File: src/rtl/uart_tx_pkg.sv
// Shared types and constants for the UART TX framer.
// States, frame geometry.
package uart_tx_pkg;

  typedef enum logic [1:0] {
    IDLE,
    START,
    DATA,
    STOP
  } state_t;

  localparam int FRAME_BITS = 10;
  localparam int DATA_BITS  = 8;

endpackage

File: src/rtl/tx_byte_fifo.sv
// Synchronous byte FIFO with first-word fall-through head.
// Pointers wrap modulo DEPTH; level spans 0..DEPTH.
module tx_byte_fifo #(
  parameter int DEPTH = 8,
  parameter int WIDTH = 8
) (
  input  logic                     CLK,
  input  logic                     RST,
  input  logic                     push,
  input  logic [WIDTH-1:0]         din,
  input  logic                     pop,
  output logic [WIDTH-1:0]         dout,
  output logic                     full,
  output logic                     empty,
  output logic [$clog2(DEPTH):0]   level
);

  localparam int AW = $clog2(DEPTH);

  logic [WIDTH-1:0] mem [DEPTH];
  logic [AW-1:0]    wptr;
  logic [AW-1:0]    rptr;
  logic [AW:0]      count;
  logic             wr;
  logic             rd;

  assign full  = (count == (AW+1)'(DEPTH));
  assign empty = (count == '0);
  assign wr    = push && !full;
  assign rd    = pop && !empty;
  assign dout  = mem[rptr];
  assign level = count;

  always_ff @(posedge CLK) begin
    if (wr) mem[wptr] <= din;
  end

  always_ff @(posedge CLK) begin
    if (RST) begin
      wptr  <= '0;
      rptr  <= '0;
      count <= '0;
    end else begin
      if (wr) wptr <= wptr + AW'(1);
      if (rd) rptr <= rptr + AW'(1);
      unique case ({wr, rd})
        2'b10:   count <= count + (AW+1)'(1);
        2'b01:   count <= count - (AW+1)'(1);
        default: count <= count;
      endcase
    end
  end

endmodule

File: src/rtl/uart_tx_framer.sv
// Buffers host bytes and serializes them as 8N1 frames on TX.
// TX is driven only from a flop; stop-end pops chain frames.
import uart_tx_pkg::*;

module uart_tx_framer #(
  parameter int CLKS_PER_BIT = 104,
  parameter int FIFO_DEPTH   = 8,
  parameter int LEVEL_W      = $clog2(FIFO_DEPTH) + 1
) (
  input  logic               CLK,
  input  logic               RST,
  input  logic [7:0]         DATA,
  input  logic               VALID,
  output logic               READY,
  output logic               TX,
  output logic               BUSY,
  output logic               DONE,
  output logic [LEVEL_W-1:0] LEVEL
);

  localparam int CW = $clog2(CLKS_PER_BIT);
  localparam logic [CW-1:0] RELOAD = CW'(CLKS_PER_BIT - 1);

  state_t        state;
  state_t        state_n;
  logic [CW-1:0] cnt;
  logic [CW-1:0] cnt_n;
  logic [7:0]    sr;
  logic [7:0]    sr_n;
  logic [2:0]    idx;
  logic [2:0]    idx_n;
  logic          tx_q;
  logic          tx_n;
  logic          pop;
  logic          full;
  logic          empty;
  logic          tick;
  logic [7:0]    head;

  tx_byte_fifo #(
    .DEPTH (FIFO_DEPTH),
    .WIDTH (8)
  ) u_fifo (
    .CLK   (CLK),
    .RST   (RST),
    .push  (VALID && READY),
    .din   (DATA),
    .pop   (pop),
    .dout  (head),
    .full  (full),
    .empty (empty),
    .level (LEVEL)
  );

  assign READY = !full && !RST;
  assign tick  = (cnt == '0);
  assign TX    = tx_q;
  assign DONE  = (state == STOP) && tick;
  assign BUSY  = (state != IDLE) || !empty;

  always_ff @(posedge CLK) begin
    if (RST) begin
      state <= IDLE;
      cnt   <= '0;
      sr    <= '0;
      idx   <= '0;
      tx_q  <= 1'b1;
    end else begin
      state <= state_n;
      cnt   <= cnt_n;
      sr    <= sr_n;
      idx   <= idx_n;
      tx_q  <= tx_n;
    end
  end

  // The port DATA hides the enum literal, so the state is pkg-qualified.
  always_comb begin
    state_n = state;
    cnt_n   = cnt;
    sr_n    = sr;
    idx_n   = idx;
    tx_n    = tx_q;
    pop     = 1'b0;
    unique case (state)
      IDLE: begin
        tx_n = 1'b1;
        if (!empty) begin
          pop     = 1'b1;
          sr_n    = head;
          cnt_n   = RELOAD;
          tx_n    = 1'b0;
          state_n = START;
        end
      end
      START: begin
        if (tick) begin
          tx_n    = sr[0];
          idx_n   = '0;
          cnt_n   = RELOAD;
          state_n = uart_tx_pkg::DATA;
        end else begin
          cnt_n = cnt - CW'(1);
        end
      end
      uart_tx_pkg::DATA: begin
        if (tick) begin
          cnt_n = RELOAD;
          if (idx == 3'(DATA_BITS - 1)) begin
            tx_n    = 1'b1;
            state_n = STOP;
          end else begin
            sr_n  = sr >> 1;
            idx_n = idx + 3'd1;
            tx_n  = sr[1];
          end
        end else begin
          cnt_n = cnt - CW'(1);
        end
      end
      STOP: begin
        if (tick) begin
          if (!empty) begin
            pop     = 1'b1;
            sr_n    = head;
            cnt_n   = RELOAD;
            tx_n    = 1'b0;
            state_n = START;
          end else begin
            state_n = IDLE;
          end
        end else begin
          cnt_n = cnt - CW'(1);
        end
      end
      default: begin
        state_n = IDLE;
        tx_n    = 1'b1;
        cnt_n   = '0;
      end
    endcase
  end

endmodule

File: config.mk
export PLATFORM = asap7
export DESIGN_NAME = uart_tx_framer
export DESIGN_NICKNAME = d
export VERILOG_FILES = /design/src/rtl/uart_tx_pkg.sv /design/src/rtl/tx_byte_fifo.sv /design/src/rtl/uart_tx_framer.sv
export SDC_FILE = /design/constraint.sdc
export NUM_CORES = 1
export LEC_CHECK = 0
export ABC_AREA = 1
export BUFFER_PORTS_ARGS = -buffer_cell BUFx2_ASAP7_75t_R
export CORE_AREA = 1 1 16.2 8.9
export CORNER = BC
export DETAILED_ROUTE_END_ITERATION = 10
export DIE_AREA = 0 0 17.2 9.9
export HOLD_SLACK_MARGIN = 6.0
export PLACE_DENSITY = 0.84
export SLEW_MARGIN = 20
export SYNTH_ARGS = -nofsm -noshare
export SYNTH_HDL_FRONTEND = slang
export SYNTH_SLANG_ARGS = --single-unit
File: constraint.sdc
# times in ps, capacitances in fF
create_clock -name CLK -period 300 [get_ports CLK]
set_clock_uncertainty 15 [all_clocks]
set_input_delay 60 -clock CLK [delete_from_list [all_inputs] [get_ports CLK]]
set_output_delay 60 -clock CLK [all_outputs]
set_load 5 [all_outputs]
File: asap7_excerpts/config.mk
# Excerpt of asap7/config.mk
# A value set with ?= is a default, which the design's own settings replace.
export DONT_USE_CELLS          = *x1p*_ASAP7* *xp*_ASAP7*
export DONT_USE_CELLS          += SDF* ICG*
export IO_PLACER_H             ?= M4
export IO_PLACER_V             ?= M5
export MIN_ROUTING_LAYER       ?= M2
export MIN_CLK_ROUTING_LAYER   ?= M4
export MAX_ROUTING_LAYER       ?= M7
File: asap7_excerpts/tech.lef
# Excerpt of asap7/lef/asap7_tech_1x_201209.lef
LAYER M2
  TYPE ROUTING ;
  DIRECTION HORIZONTAL ;
  WIDTH 0.018 ;
  PITCH 0.045 0.036 ;
END M2
LAYER M3
  TYPE ROUTING ;
  DIRECTION VERTICAL ;
  PITCH 0.036 ;
  WIDTH 0.018 ;
END M3
LAYER M4
  TYPE ROUTING ;
  DIRECTION HORIZONTAL ;
  PITCH 0.048 ;
  WIDTH 0.024 ;
END M4
LAYER M5
  TYPE ROUTING ;
  DIRECTION VERTICAL ;
  PITCH 0.048 ;
  WIDTH 0.024 ;
END M5
LAYER M6
  TYPE ROUTING ;
  DIRECTION HORIZONTAL ;
  PITCH 0.064 ;
  WIDTH 0.032 ;
END M6
LAYER M7
  TYPE ROUTING ;
  DIRECTION VERTICAL ;
  PITCH 0.064 ;
  WIDTH 0.032 ;
  TYPE ROUTING ;
  DIRECTION VERTICAL ;
END M7
# Excerpt of asap7/lef/asap7sc7p5t_28_R_1x_220121a.lef
SITE asap7sc7p5t
  CLASS CORE ;
  SIZE 0.054 BY 0.270 ;
END asap7sc7p5t
File: asap7_excerpts/setRC.tcl
# Excerpt of asap7/setRC.tcl
# Resistance in kohm and capacitance in fF, per um of wire. Final timing uses extracted values instead.
set_layer_rc -layer M2 -resistance 4.62311E-02 -capacitance 1.84542E-01
set_layer_rc -layer M3 -resistance 3.63251E-02 -capacitance 1.53955E-01
set_layer_rc -layer M4 -resistance 2.03083E-02 -capacitance 1.89434E-01
set_layer_rc -layer M5 -resistance 1.93005E-02 -capacitance 1.71593E-01
set_layer_rc -layer M6 -resistance 1.18619E-02 -capacitance 1.76146E-01
set_layer_rc -layer M7 -resistance 1.25311E-02 -capacitance 1.47030E-01
set_wire_rc -signal -resistance 3.23151E-02 -capacitance 1.73323E-01
set_wire_rc -clock -resistance 5.13971E-02 -capacitance 1.44549E-01
File: asap7_excerpts/cells.lib
/* Parts of the Liberty data used for synthesis and timing (excerpt, values as in the source). It
   holds, for a selection of cell families, the type with the most total area after synthesis (run
   1). Some cells of the worst setup path after layout (run 1) are included. Delay tables are given
   for some arcs of that path, cut to the rows and columns near its slews and loads. The other
   tables are samples, cut to their first index points. All files have the units and conditions of
   the first. Everything else is left out. */
/* asap7/lib/NLDM/asap7sc7p5t_AO_RVT_FF_nldm_211120.lib.gz */
library (asap7sc7p5t_AO_RVT_FF_nldm_211120) {
  delay_model : table_lookup;
  capacitive_load_unit (1,ff);
  leakage_power_unit : "1pW";
  time_unit : "1ps";
  voltage_unit : "1V";
  nom_temperature : 0;
  nom_voltage : 0.77;
  operating_conditions (PVT_0P77V_0C) {
    process : 1;
    temperature : 0;
    voltage : 0.77;
  }
  cell (AO21x1_ASAP7_75t_R) {
    area : 0.08748;
    leakage_power () {
      value : 82.0151;
    }
    pin (Y) {
      direction : output;
      function : "(A1 * A2) + (B)";
    }
    pin (A1) {
      direction : input;
      capacitance : 0.620008;
    }
    pin (A2) {
      direction : input;
      capacitance : 0.634173;
    }
    pin (B) {
      direction : input;
      capacitance : 0.634463;
    }
  }
}
/* asap7/lib/NLDM/asap7sc7p5t_INVBUF_RVT_FF_nldm_220122.lib.gz */
library (asap7sc7p5t_INVBUF_RVT_FF_nldm_211120) {
  lu_table_template (delay_template_7x7_x1) {
    variable_1 : input_net_transition;
    variable_2 : total_output_net_capacitance;
  }
  cell (BUFx3_ASAP7_75t_R) {
    area : 0.08748;
    pin (Y) {
      direction : output;
      function : "A";
      timing () {
        related_pin : "A";
        timing_sense : positive_unate;
        timing_type : combinational;
        cell_fall (delay_template_7x7_x1) {
          index_1 ("10, 20, 40");
          index_2 ("5.76, 11.52");
          values ( \
            "18.1104, 22.91", \
            "21.196, 26.0084", \
            "26.0286, 30.9357" \
          );
        }
      }
    }
    pin (A) {
      direction : input;
      capacitance : 0.693513;
    }
  }
}
/* asap7/lib/NLDM/asap7sc7p5t_SIMPLE_RVT_FF_nldm_211120.lib.gz */
library (asap7sc7p5t_SIMPLE_RVT_FF_nldm_250407) {
  lu_table_template (delay_template_7x7) {
    variable_1 : input_net_transition;
    variable_2 : total_output_net_capacitance;
  }
  cell (NAND2x1_ASAP7_75t_R) {
    area : 0.08748;
    cell_leakage_power : 73.0228;
    leakage_power () {
      value : 73.0228;
    }
    pin (Y) {
      direction : output;
      function : "(!A) + (!B)";
    }
    pin (A) {
      direction : input;
      capacitance : 1.07898;
    }
    pin (B) {
      direction : input;
      capacitance : 1.08055;
    }
  }
  cell (NAND2x2_ASAP7_75t_R) {
    area : 0.1458;
    pin (Y) {
      direction : output;
      function : "(!A) + (!B)";
      timing () {
        related_pin : "B";
        timing_sense : negative_unate;
        timing_type : combinational;
        cell_rise (delay_template_7x7) {
          index_1 ("5, 10, 20");
          index_2 ("5.76, 11.52, 23.04");
          values ( \
            "12.4331, 20.1678, 35.4578", \
            "14.0515, 21.8378, 37.182", \
            "17.418, 25.23, 40.6147" \
          );
        }
      }
    }
    pin (A) {
      direction : input;
      capacitance : 2.09909;
    }
    pin (B) {
      direction : input;
      capacitance : 2.22176;
    }
  }
  cell (NOR2x1_ASAP7_75t_R) {
    area : 0.08748;
    pin (Y) {
      direction : output;
      function : "(!A * !B)";
      timing () {
        related_pin : "A";
        timing_sense : negative_unate;
        timing_type : combinational;
        cell_fall (delay_template_7x7) {
          index_1 ("20, 40");
          index_2 ("1.44, 2.88, 5.76");
          values ( \
            "13.0528, 16.8839, 23.7075", \
            "16.8677, 21.8466, 29.9675" \
          );
        }
      }
      timing () {
        related_pin : "B";
        timing_sense : negative_unate;
        timing_type : combinational;
        cell_fall (delay_template_7x7) {
          index_1 ("10, 20, 40");
          index_2 ("0.72, 1.44");
          values ( \
            "7.09374, 9.07232", \
            "8.81029, 11.4265", \
            "11.1162, 14.5169" \
          );
        }
      }
    }
    pin (A) {
      direction : input;
      capacitance : 1.08944;
    }
    pin (B) {
      direction : input;
      capacitance : 1.10419;
    }
  }
}
/* asap7/lib/NLDM/asap7sc7p5t_SEQ_RVT_FF_nldm_220123.lib */
library (asap7sc7p5t_SEQ_RVT_FF_nldm_220123) {
  lu_table_template (delay_template_7x7) {
    variable_1 : input_net_transition;
    variable_2 : total_output_net_capacitance;
  }
  power_lut_template (passive_power_template_7x1) {
    variable_1 : input_transition_time;
  }
  cell (DFFHQNx1_ASAP7_75t_R) {
    area : 0.2916;
    leakage_power () {
      value : 150.698;
    }
    pin (QN) {
      direction : output;
      function : "IQN";
      timing () {
        related_pin : "CLK";
        timing_sense : non_unate;
        timing_type : rising_edge;
        cell_fall (delay_template_7x7) {
          index_1 ("20, 40");
          index_2 ("2.88, 5.76, 11.52");
          values ( \
            "45.8049, 54.6668, 69.46", \
            "49.7248, 58.5865, 73.3693" \
          );
        }
      }
    }
    pin (CLK) {
      direction : input;
      capacitance : 0.52201;
      internal_power () {
        when : "(!D * !QN)";
        fall_power (passive_power_template_7x1) {
          index_1 ("5, 10, 20");
          values ( \
            "0.729938, 0.724046, 0.718802" \
          );
        }
      }
    }
    pin (D) {
      direction : input;
      capacitance : 0.62135;
    }
    ff (IQN,IQNN) {
      clocked_on : "CLK";
      next_state : "!D";
    }
  }
}
## Yosys cells after proc, flatten, opt, wreduce, memory -nomap -nowiden

Memory sizes are Yosys's and may differ from the RTL's. A register that Yosys moved wholly into a read port is not among the register bits.
Index checks and enable logic that the tools add are counted.

| word-level totals | value |
|---|---|
| output and inout bits | 8 |
| memory bits (writable) | 64 |
| bits of input ports | 11 |
| register bits | 31 |
| memories kept | 1 |
| word-level logic and storage cells | 85 |

Memory list:

| memory | words | bits a word | rd ports | clocked after memory_dff | wr ports | line | RTL |
|---|---|---|---|---|---|---|---|
| u_fifo.mem | 8 | 8 | 1 | 1 | 1 | tx_byte_fifo.sv:20 | `logic [WIDTH-1:0] mem [DEPTH];` |

| operators by class | value |
|---|---|
| reduce and logical (&&, ||, !) cells | 21 |
| add/subtract/negate cells | 6 |
| mux-type cells | 35 |
| equal/unequal tests | 14 |

Operators by type and width:

| cell | number |
|---|---|
| 2-to-1 mux 8 bit | 4 |
| case mux 8 bit (3 select lines) | 1 |
| 2-to-1 mux 7 bit | 3 |
| case mux 7 bit (3 select lines) | 1 |
| 2-to-1 mux 3 bit | 5 |
| != test 2 bit, second input constant | 7 |
| AND reduction 4 bit | 3 |
| 2-to-1 mux 1 bit | 11 |
| 2-to-1 mux 2 bit | 5 |
| adder 3 x 1 -> 3 bit, second input constant | 3 |
| case mux 2 bit (4 select lines) | 1 |
| case mux 4 bit (2 select lines) | 1 |
| logical NOT 7 bit | 1 |
| subtractor 7 x 1 -> 7 bit, second input constant | 1 |
| equality test 2 bit, second input constant | 3 |
| case mux 3 bit (2 select lines) | 1 |
| nonzero test 2 bit | 3 |
| logical AND 1 bit | 5 |
| AND reduction 5 bit | 1 |
| adder 4 x 1 -> 4 bit, second input constant | 1 |
| equality test 2 x 1 -> 1 bit, second input constant | 2 |
| equality test 4 bit, second input constant | 1 |
| logical NOT 4 bit | 1 |
| case mux 1 bit (4 select lines) | 1 |
| 8 further kinds | 10 |

## Logic depth before layout (Yosys ltp)

Gate-level depths: netlist (run 1).

| depth | value |
|---|---|
| depth after elaboration | 7 |
| gate-level depth with buffers | 12 |
| depth with buffers taken out | 12 |

## Hierarchy

From an unflattened synthesis (run 1), not the netlist that was laid out.

| second synthesis, totals | value |
|---|---|
| cells, all modules | 587 |
| area total of the unflattened synthesis | 75.918 µm² |

By module, submodules not included:

| module | instances | area an instance (µm²) | cells each |
|---|---|---|---|
| tx_byte_fifo | 1 | 51.526 | 392 |
| uart_tx_framer | 1 | 24.392 | 195 |

## Least setup slack after synthesis (run 1)

No wires, ideal clock.

| path | value |
|---|---|
| path type | register to register |
| start point | reg cnt[0] |
| end point | reg u_fifo.count[2], in the netlist u_fifo.level[2] |
| path slack | 36.4 ps |
| clock period less this slack | 263.6 ps |
| buffers on the path | 0 |
| cell stages (with the launch flop) | 13 |
| arrival | 233.2 ps |
| setup time | 15.4 ps |
| required time | 269.6 ps |
| cell sequence | DFFHQNx1 NAND2x1 NOR2x1 AOI21x1 NOR3x1 NAND2x1 INVx1 FAx1 INVx1 NOR2x1 OAI21x1 AND2x2 NOR2x1 |

| between the ends | value |
|---|---|
| longest elaborated chain between the ends | 6 |
| elaborated cells on any way between the ends | 8 |

Ends and longest elaborated chain:

| item | line | RTL |
|---|---|---|
| from (decl) | uart_tx_framer.sv:26 | `logic [CW-1:0] cnt;` |
| from (signal assigned) | uart_tx_framer.sv:70 | `cnt <= cnt_n;` |
| logical NOT 7 bit * | uart_tx_framer.sv:56 | `assign tick = (cnt == '0);` |
| 2-to-1 mux 1 bit * | uart_tx_framer.sv:122 | `if (tick) begin` |
| case mux 1 bit (2 select lines) * | uart_tx_framer.sv:85 | `unique case (state)` |
| logical AND 1 bit * | tx_byte_fifo.sv:30 | `assign rd = pop && !empty;` |
| equality test 2 x 1 -> 1 bit or equality test 2 bit (tied branches) | tx_byte_fifo.sv:46 | `unique case ({wr, rd})` |
| case mux 4 bit (2 select lines) or nonzero test 2 bit (tied branches) | - |  |
| to (signal assigned) | tx_byte_fifo.sv:47 | `2'b10: count <= count + (AW+1)'(1);` |
| to (signal assigned) | tx_byte_fifo.sv:48 | `2'b01: count <= count - (AW+1)'(1);` |
| to (signal assigned) | tx_byte_fifo.sv:49 | `default: count <= count;` |
| to (decl) | tx_byte_fifo.sv:23 | `logic [AW:0] count;` |

Mark *: on every way between the ends. The rest lies on a longest branch, timed or not.
A chain may end at the register's enable or synchronous reset.

## Final worst setup path (run 1)

| path | value |
|---|---|
| start point | reg cnt[0] |
| end point | out DONE |

| between the ends | value |
|---|---|
| longest elaborated chain between the ends | 2 |

Ends and longest elaborated chain:

| item | line | RTL |
|---|---|---|
| logical NOT 7 bit | uart_tx_framer.sv:56 |  |
| logical AND 1 bit | uart_tx_framer.sv:58 | `assign DONE = (state == STOP) && tick;` |
| to (decl) | uart_tx_framer.sv:17 | `output logic DONE,` |

No other way between the ends.

## Cells and area after synthesis (run 1), for the excerpt's cell types

Instances and area:

| cell type | number | total area (µm²) |
|---|---|---|
| DFFHQNx1 | 98 | 28.577 |
| NAND2x1 | 105 | 9.185 |
| AO21x1 | 82 | 7.173 |
| NOR2x1 | 19 | 1.662 |
| NAND2x2 | 6 | 0.875 |
| BUFx3 | 2 | 0.175 |
| types not in the excerpt (24) | 223 | 22.191 |
| total | 535 | 69.838 |

## Worst setup path after layout (run 1), arc by arc

Extracted parasitics: loads include the wires, and delays are computed at the effective capacitance, not at the whole load.

| start of the path | value |
|---|---|
| path type | register to output |
| clock arrival at the launching flip-flop | 48.9 ps |

Arc by arc:

| cell type | arc | transitions | input wire delay (ps) | input transition (ps) | output load (fF) | cell delay (ps) |
|---|---|---|---|---|---|---|
| DFFHQNx1 | CLK -> QN | rise -> fall | 0.0 | 22.6 | 4.15 | 50.1 |
| NAND2x1 | A -> Y | fall -> rise | 0.2 | 32.0 | 3.01 | 22.7 |
| NOR2x1 | A -> Y | rise -> fall | 0.3 | 27.5 | 2.00 | 16.1 |
| BUFx3 | A -> Y | fall -> fall | 0.2 | 18.4 | 6.06 | 20.8 |
| NAND2x2 | B -> Y | fall -> rise | 0.3 | 13.9 | 9.42 | 19.5 |
| NOR2x1 | B -> Y | rise -> fall | 1.7 | 37.0 | 1.07 | 12.3 |
| BUFx2 | A -> Y | fall -> fall | 0.1 | 14.2 | 5.18 | 21.3 |

| end of the path | value |
|---|---|
| arrival | 215.1 ps |
| required time | 225.0 ps |
| path slack | 9.9 ps |

==> results.ini, run 1 <==
[route]
vias_per_cell=7.26
routedWlPerCell_um=1.82
ant_nets=0
vias=4416
drc=0
drtIter0Drc=63
wl_um=1110
m3_length_um=512
drtPass1Iterations=6
wl_m2_um=489
wl_m4_um=83

[timing]
finalMaxSlewViolations=0
setup_viol=0
rsz0062_at_grt=false
fmax_ghz=3.45
finalCritPeriodShare_pct=96.7
finalWorstPathRequiredPeriod_ps=290
worst_slew_pin_slew_ps=117
hold_viol_final=0
slew_headroom_pct=63.6
finalSetupTns_ps=0

[setup_path]
crit_type=reg2out
end_kind=primary output
reg2reg_to=u_fifo.level[2]
rr_worst_depth=12
start_kind=flip-flop
reg2reg_slack_ps=27
crit_fanout=10
cp.arrival_ps=215
r2r-start=state[1]
crit_start=cnt[0]
crit_end=DONE
cp.required_ps=225

[cts]
path_clk_slew_ps=23
holdBufCountCts=0
cts_buffer_depth=2
numCtsBuffers=9
htreeDepth=3
post-cts-setup-buffers=0
cts_tree=done
cts.sinks=98
cts_resized=0
clock_latency_ps=49
cts_root_buffer=BUFx4

[final_layout]
areaGrowthSynthToFinish_pct=5.01
final_cell_mix=105 x NAND2x1, 98 x DFFHQNx1, 82 x AO21x1
drive_gt1_share_pct=25.2
multiInputGateArea_um2=37.1
fin_util_pct=63.9
fin_area_um2=73.3
nFillCells=611
final_common_cell=NAND2x1
num-nets-final=559
diodes=0
final-seq-area_um2=28.6

[floorplanning]
die_x_um=17.2
initial_utilization_pct=60.9
die_y_um=9.90
dieArea_um2=170
ioPinCount=19
core_area_um2=115
rows=28

[pwr]
p_total_w=0.00213
p_sw_share_pct=39.1
p_int_w=0.00130
pwr-share-seq_pct=36.7
power_density_nw_per_um2=29100
switchingPower_w=0.000835
p_clk_share_pct=16.8
combPwrFrac_pct=46.5
leakage_nw=45.5
ir_drop_uv=9880

[global_routing]
grt_max_degree=33
grt_pass1_vias=4019
grt_pass1_wl_um=1870
grt_overflow=0
grt_usage_pct=8.36

[placed_design]
dpl_cell_area_um2=71.0
gp_congestion=0.554
place_hpwl_um=755
portBuffers=18

[logic_synthesis]
synth_area_leader_cell=DFFHQNx1
syn-num-nets=547
synth.distinct_cells=30
seq_area_frac_synth_pct=40.9
syn_inst=535
synth.ff_latch_count=98
synth_top_area_share_pct=40.9
yosysWarnings=1
syn_avg_cell_area_um2=0.131
synth_area_um2=69.8
synth.area.top_cells=DFFHQNx1 41%, NAND2x1 13%, AO21x1 10%

[hold_path]
min_path_type=in2reg
hold_depth=2

[flow_run]
maxCapViolations=0

[run_status]
status=complete, no violations

## worst max-delay path, stage by stage, from the launching register on
cell,delay [ps]
DFFHQNx1,50
NAND2x1,23
NOR2x1,16
BUFx3,21
NAND2x2,20
NOR2x1,12
BUFx2,21
## area by class of cell
class / count / share of cell area, %
Clock buffer: 12 / 2.54
Clock inverter: 4 / 0.596
Inverter: 39 / 2.43
Tap cell: 56 / 2.23
Sequential cell: 98 / 39.0
Timing Repair Buffer: 25 / 2.62
Multi-Input combinational cell: 374 / 50.6
## power by group through the flow
stage | Sequential [W] | Combinational (W) | Clock [W]
6_report | 0.000783 | 0.000993 | 0.000359
4_1_cts | 0.000783 | 0.000993 | 0.000361
3_3_place_gp | 0.000803 | 0.000987 | 0
5_1_grt | 0.000790 | 0.00104 | 0.000373
3_5_place_dp | 0.000804 | 0.000991 | 0
2_1_floorplan | 0.000797 | 0.000907 | 0
## metrics by stage
step           setup WS (ps)  hold WS [ps]  cells
6_report                9.92          15.6    608
5_1_grt                 1.12          13.3    608
4_1_cts                 9.39          14.1    608
3_5_place_dp            26.1          25.7    592
3_3_place_gp            31.6          25.2    592
2_1_floorplan           36.4          24.3    535
## registers in the layout, indices dropped and copies added, names as in the netlist, named ones only
signal	flops
idx	3
u_fifo.wptr	3
state	2
u_fifo.mem	64
sr	8
cnt	7
u_fifo.rptr	3
TX	1
u_fifo.level	4
## metal layers
metal | GRT usage [%] | share of wire (%) | vias to the layer above
M7 | 0 | 0 | -
M6 | 0 | 0 | 0
M5 | 2.04 | 2.0 | 0
M4 | 2.43 | 7.5 | 20
M3 | 15.4 | 46 | 166
M2 | 20.9 | 44 | 2415
M1 | - | - | 1815
## how the worst min path moves through the flow
stage | start | to
final | DATA[7] | u_fifo.mem[7][7]
after detailed placement | u_fifo.rptr[2] | flip-flop
after CTS | DATA[7] | u_fifo.mem[2][7]
after global placement | u_fifo.rptr[2] | u_fifo.rptr[2]
after global routing | DATA[7] | u_fifo.mem[2][7]
after floorplan | u_fifo.rptr[2] | flip-flop
## synth_stat cells
cell	count
AND2x2	8
AND3x1	9
AND3x2	1
AND4x1	1
AO21x1	82
AO221x1	1
AO22x1	1
AOI211x1	7
AOI21x1	27
BUFx2	14
BUFx3	2
BUFx6f	8
DFFHQNx1	98
FAx1	1
INVx1	36
INVx2	2
INVx4	1
NAND2x1	105
NAND2x2	6
NAND3x1	3
NOR2x1	19
NOR2x2	2
NOR3x1	1
OA211x2	6
OA21x2	69
OAI21x1	21
OAI22x1	1
OR2x2	1
XNOR2x2	1
XOR2x2	1
## cell families after synthesis
group,Yosys count,share of synthesized area [%]
compound gates,215,31.7
xor+xnor,2,0.459
fa+ha+maj,1,0.292
buf+inv,63,5.93
flops,98,40.9
simple gates,156,20.7
No activity file was read; power rests on OpenSTA's default activity.
==> run 2, diff against run 1 <==
Settings changed: CORE_AREA 1 1 16.2 8.9 to 1.5 1.5 16.7 9.4, DIE_AREA 0 0 17.2 9.9 to 0 0 18.2 10.9.
==> run 2 against run 1 <==
Compared with the run above:
- sequential power about the same
- maximum frequency up 0.59%
- critical path type unchanged
- global-route usage down 1.1 points
- largest power group unchanged
==> results.ini, run 2 (synthesis gave the netlist of run 1 again) <==
[placed_design]
gp_congestion=0.553  ; -0.18%
place_hpwl_um=759  ; +0.61%
portBuffers=18  ; unchanged

[hold_path]
min_path_type=in2reg
hold_depth=2  ; unchanged
worstHoldStart=DATA[2]

[setup_path]
cp_cell_sequence=NAND2x1, NOR2x1, BUFx3, NAND2x2, NOR2x1, BUFx2
start_kind=flip-flop
crit_family=simple AND/OR/NAND/NOR gates
path_depth=6  ; unchanged
cp.arrival_ps=213  ; -2 ps
crit_type=reg2out
r2r-start=state[1]
end_kind=primary output
crit_fanout=10  ; unchanged
critical_path_buf_inv_count=2  ; unchanged
slowest_delay_ps=50  ; about the same
crit_start=cnt[0]
cp.required_ps=225  ; about the same
critPathMostFrequentCell=NOR2x1
rr_worst_depth=12  ; unchanged
cp_slowest_cell=DFFHQNx1

[final_layout]
largest_reg_flops=64  ; unchanged
nFillCells=575  ; -5.9%
num-nets-final=559  ; unchanged
top_regs=u_fifo.mem x64, sr x8, cnt x7
final_common_cell=NAND2x1
drive_gt1_share_pct=25.2  ; unchanged
final_cell_mix=105 x NAND2x1, 98 x DFFHQNx1, 82 x AO21x1
regMostFlops=u_fifo.mem
diodes=0  ; unchanged
areaGrowthSynthToFinish_pct=5.85

[cts]
cts.sinks=98  ; unchanged
htreeDepth=3  ; unchanged
cts_buffer_depth=2  ; unchanged
post-cts-setup-buffers=0  ; unchanged
path_clk_slew_ps=25  ; +3 ps
numCtsBuffers=9  ; unchanged
cts_resized=0  ; unchanged
holdBufCountCts=0  ; unchanged
cts_tree=done
clock_latency_ps=51  ; +2 ps
cts_root_buffer=BUFx4

[global_routing]
grt_pass1_vias=4077  ; +1.4%
grt_pass1_wl_um=1880  ; +0.43%
grt_max_degree=33  ; unchanged
grt_overflow=0  ; unchanged
grt_usage_pct=7.25  ; -1.1 points

[floorplanning]
die_y_um=10.9  ; +10%
ioPinCount=19  ; unchanged
die_x_um=18.2  ; +5.8%
core_area_um2=115  ; unchanged
dieArea_um2=198  ; +17%
initial_utilization_pct=60.9  ; unchanged
rows=28  ; unchanged

[timing]
slew_headroom_pct=61.1  ; -2.4 points
worst_slew_pin_slew_ps=124  ; +7.77 ps
finalCritPeriodShare_pct=96.1  ; -0.57 points
finalWorstPathRequiredPeriod_ps=288  ; -1.70 ps
setup_viol=0  ; unchanged
hold_viol_final=0  ; unchanged
fmax_ghz=3.47  ; +0.59%
rsz0062_at_grt=false
finalSetupTns_ps=0  ; unchanged
finalMaxSlewViolations=0  ; unchanged

[route]
wl_m4_um=120  ; +45%
drtIter0Drc=71  ; +13%
wl_um=1160  ; +4.5%
drtPass1Iterations=3  ; -3
vias_per_cell=7.42  ; +2.2%
vias=4511  ; +2.2%
drc=0  ; unchanged
top_layer_used=M5
wl_m2_um=462  ; -5.5%
m3_length_um=549  ; +7.2%
routedWlPerCell_um=1.90  ; +4.5%
ant_nets=0  ; unchanged

[pwr]
p_total_w=0.00211  ; -1.1%
power_density_nw_per_um2=28600  ; -1.8%
leakage_nw=45.3  ; -0.52%
ir_drop_uv=10900  ; +11%

[flow_run]
maxCapViolations=0  ; unchanged

[run_status]
status=complete, no violations

run 2: changes by cell type in the layout (fill, tap and decap cells not counted):
cell,delta
INVx8,-1
CKINVDCx8,+1
CKINVDCx6p67,+1
CKINVDCx5p33,+2
BUFx24,-1
INVx3,-1
BUFx2,-1
run 2: area by class of cell:
type / instances / area (µm²) / share of cell area [%]
Clock buffer: 10 / 1.36 / 1.83
Multi-Input combinational cell: 374 / 37.1 / 50.2
Sequential cell: 98 / 28.6 / 38.7
Timing Repair Buffer: 25 / 1.92 / 2.60
Clock inverter: 6 / 1.53 / 2.07
Inverter: 39 / 1.78 / 2.41
Tap cell: 56 / 1.63 / 2.21
run 2: final timing paths:
path	end	slack [ps]
worst max-delay path	DONE	12
worst min register to register	flip-flop	26
worst min-delay path	u_fifo.mem[0][2]	15
worst max register to register	u_fifo.level[2]	28
run 2: power breakdown:
part / switching [W] / internal (W) / leakage [nW]
sequential: 0.0000937 / 0.000691 / 13.9
clock: 0.000200 / 0.000138 / 1.76
combinational: 0.000558 / 0.000431 / 29.5
total: 0.000851 / 0.00126 / 45.3
run 2: layer usage:
metal	vias to the layer above	global-route usage (%)
M4	20	2.35
M6	0	0
M1	1815	-
M7	-	0
M5	0	1.83
M3	234	13.8
M2	2442	17.3
run 2: stage by stage:
step	util (%)	cell area, µm²	hold WS [ps]	cells	setup slack (ps)
after floorplan	-	69.8	24.3	535	36.4
after global placement	61.9	71.0	25.2	592	31.7
after detailed placement	61.9	71.0	25.7	592	26.2
after CTS	64.4	73.9	13.3	608	10.6
after global routing	64.4	73.9	11.7	608	2.28
final	64.4	73.9	14.5	608	11.6
==> run 3, diff against run 2 <==
Settings changed: CORE_AREA 1.5 1.5 16.7 9.4 to 1.5 1.5 17.3 9.7, DIE_AREA 0 0 18.2 10.9 to 0 0 18.8 11.2, SYNTH_HIERARCHICAL from default to 1, SYNTH_MINIMUM_KEEP_SIZE from default to 0.
==> run 3 against run 2 <==
Compared with the run above:
- utilization hardly changed
- synthesized area is 8.7% higher
- final area is 7.6% higher
- synthesized cell count is 9.7% higher
- critical path depth is 7 higher
- maximum frequency hardly changed
- critical path type is now reg2reg
- critical endpoint is now u_fifo/level[2]
==> results.ini, run 3 <==
[cts]
cts_buffer_depth=2  ; unchanged
post-cts-setup-buffers=0  ; unchanged
cts.sinks=98  ; unchanged
clock_latency_ps=50  ; about the same
cts_resized=0  ; unchanged
cts_root_buffer=BUFx4
holdBufCountCts=0  ; unchanged
cts_tree=done
htreeDepth=3  ; unchanged
path_clk_slew_ps=24  ; about the same
numCtsBuffers=9  ; unchanged

[setup_path]
critPathMostFrequentCell=INVx1
reg2reg_to=u_fifo/level[2]
crit_fanout=4  ; -6
cp.arrival_ps=312  ; +99 ps
r2r-start=u_fifo/level[3]
slowest_delay_ps=54  ; +4 ps
cp_cell_sequence=NAND2x1, NOR2x1, INVx1, OAI21x1, NOR2x1, INVx1, AOI21x1, NAND2x1, INVx1, FAx1, XOR2x2, OAI21x1, AOI211x1
end_kind=flip-flop
crit_type=reg2reg
rr_worst_depth=13  ; +1
reg2reg_slack_ps=12  ; -16 ps
start_kind=flip-flop
cp_slowest_cell=DFFHQNx1
cp.required_ps=324  ; +99 ps

[flow_run]
maxCapViolations=0  ; unchanged

[hold_path]
min_path_type=in2reg
hold_depth=2  ; unchanged
worstHoldStart=DATA[0]
hold-path-endpoint=u_fifo/mem[2][0]

[logic_synthesis]
seq_area_frac_synth_pct=37.6  ; -3.3 points
syn_inst=587  ; +9.7%
synth.distinct_cells=33  ; +10%
yosysWarnings=33  ; +32
synth.area.top_cells=DFFHQNx1 38%, NAND2x1 13%, AO21x1 10%
synth_flop_cell=DFFHQNx1
synth_area_um2=75.9  ; +8.7%
synthTopCellsByCount=109 x NAND2x1, 98 x DFFHQNx1, 88 x AO21x1
syn-num-nets=599  ; +9.5%
syn_avg_cell_area_um2=0.129  ; -0.92%
synth_area_leader_cell=DFFHQNx1
synth_top_area_share_pct=37.6  ; -3.3 points
synth_most_common_cell=NAND2x1
async_reset_ff_share_pct=0  ; unchanged
synth.ff_latch_count=98  ; unchanged

[floorplanning]
die_x_um=18.8  ; +3.3%
rows=29  ; +3.6%
initial_utilization_pct=61.5  ; +0.61 points
dieArea_um2=211  ; +6.1%
die_y_um=11.2  ; +2.8%
core_area_um2=123  ; +7.6%
ioPinCount=19  ; unchanged

[global_routing]
grt_pass1_wl_um=2050  ; +9.3%
grt_pass1_vias=4445  ; +9.0%
grt_usage_pct=7.46  ; +0.21 points
grt_overflow=0  ; unchanged
grt_max_degree=33  ; unchanged

[timing]
finalSetupTns_ps=0  ; unchanged
hold_viol_final=0  ; unchanged
hold_slack_ps=15.6  ; +1.08 ps
slew_headroom_pct=70.6  ; +9.5 points
finalWorstPathRequiredPeriod_ps=288  ; -0.202 ps
worst_slew_pin_slew_ps=93.9  ; -30.4 ps
fmax_ghz=3.47  ; about the same
rsz0062_at_grt=false
finalCritPeriodShare_pct=96.1  ; about the same
setup_viol=0  ; unchanged
finalMaxSlewViolations=0  ; unchanged

[final_layout]
num-nets-final=613  ; +9.7%
largest_reg_flops=64  ; unchanged
areaGrowthSynthToFinish_pct=4.80
drive_gt1_share_pct=25.6  ; +0.40 points
nFillCells=636  ; +11%
final_cell_mix=109 x NAND2x1, 98 x DFFHQNx1, 88 x AO21x1
diodes=0  ; unchanged
fin_util_pct=64.4  ; about the same
top_regs=u_fifo/mem x64, sr x8, cnt x7
final_common_cell=NAND2x1
fin_area_um2=79.6  ; +7.6%
regMostFlops=u_fifo/mem

[route]
wl_m2_um=492  ; +6.5%
drc=0  ; unchanged
m3_length_um=584  ; +6.4%
wl_m4_um=113  ; -5.8%
vias_per_cell=7.29  ; -1.7%
ant_nets=0  ; unchanged
wl_um=1210  ; +4.9%
drtIter0Drc=62  ; -13%
top_layer_used=M5
routedWlPerCell_um=1.83  ; -3.9%
vias=4841  ; +7.3%
drtPass1Iterations=4  ; +1

[placed_design]
gp_congestion=0.567  ; +2.5%
place_hpwl_um=822  ; +8.3%
dpl_cell_area_um2=77.2  ; +8.7%
portBuffers=18  ; unchanged

[pwr]
power_density_nw_per_um2=29900  ; +4.5%
leakage_nw=51.6  ; +14%
ir_drop_uv=13500  ; +24%

[run_status]
status=complete, no violations

run 3: where the power goes:
group	total [W]	internal, W	switching, W
logic	0.00123	0.000498	0.000731
clock network	0.000320	0.000135	0.000185
registers	0.000827	0.000716	0.000111
run 3: cells by family (layout without fill, tap and decap cells):
family                     Yosys count  after routing  synth area share, %
adders and majority gates            1              1                0.269
buffers and inverters               73             92                 6.74
AOI/OAI and AO/OA                  221            221                 29.3
and+or+nand+nor                    190            190                 25.2
DFF                                 98             98                 37.6
xor gates and xnor gates             4              4                0.845
run 3: worst max-delay path, delay by kind of cell, from the launching register on:
kind                       cells  cell delay (ps)
and+or+nand+nor                4               64
AOI/OAI and AO/OA              4               52
xor gates and xnor gates       1               31
buffers and inverters          3               42
DFF                            1               54
adders and majority gates      1               17
run 3: layer usage:
| metal | vias to the layer above | global-route usage, % |
|---|---|---|
| M1 | 1966 | - |
| M2 | 2645 | 17.1 |
| M3 | 200 | 15.0 |
| M4 | 30 | 2.41 |
| M5 | 0 | 1.63 |
| M6 | 0 | 0 |
| M7 | - | 0 |
run 3: layout make-up:
class	instances	area (µm²)	area share, %
Multi-Input combinational cell	416	42.2	53.1
Sequential cell	98	28.6	35.9
Timing Repair Buffer	31	2.45	3.08
Inverter	45	2.26	2.84
Tap cell	58	1.69	2.13
Clock buffer	11	1.43	1.80
Clock inverter	5	0.933	1.17
run 3: worst max path at each step:
stage	start	endpoint	slack [ps]	cells after the start
after global placement	u_fifo/level[3]	u_fifo/level[2]	20	13
after CTS	u_fifo/level[3]	u_fifo/level[2]	12	13
after detailed placement	u_fifo/level[3]	u_fifo/level[2]	15	13
after floorplan	u_fifo/level[3]	u_fifo/level[2]	7	14
final	u_fifo/level[3]	u_fifo/level[2]	12	13
after global routing	u_fifo/level[3]	u_fifo/level[2]	0.2	13
run 3: per-stage QoR:
step	setup WS, ps	instances	total power, W
after floorplan	7.15	587	0.00198
after global placement	19.6	648	0.00207
after detailed placement	15.2	648	0.00208
after CTS	12.3	664	0.00238
after global routing	0.195	664	0.00246
final	11.8	664	0.00238
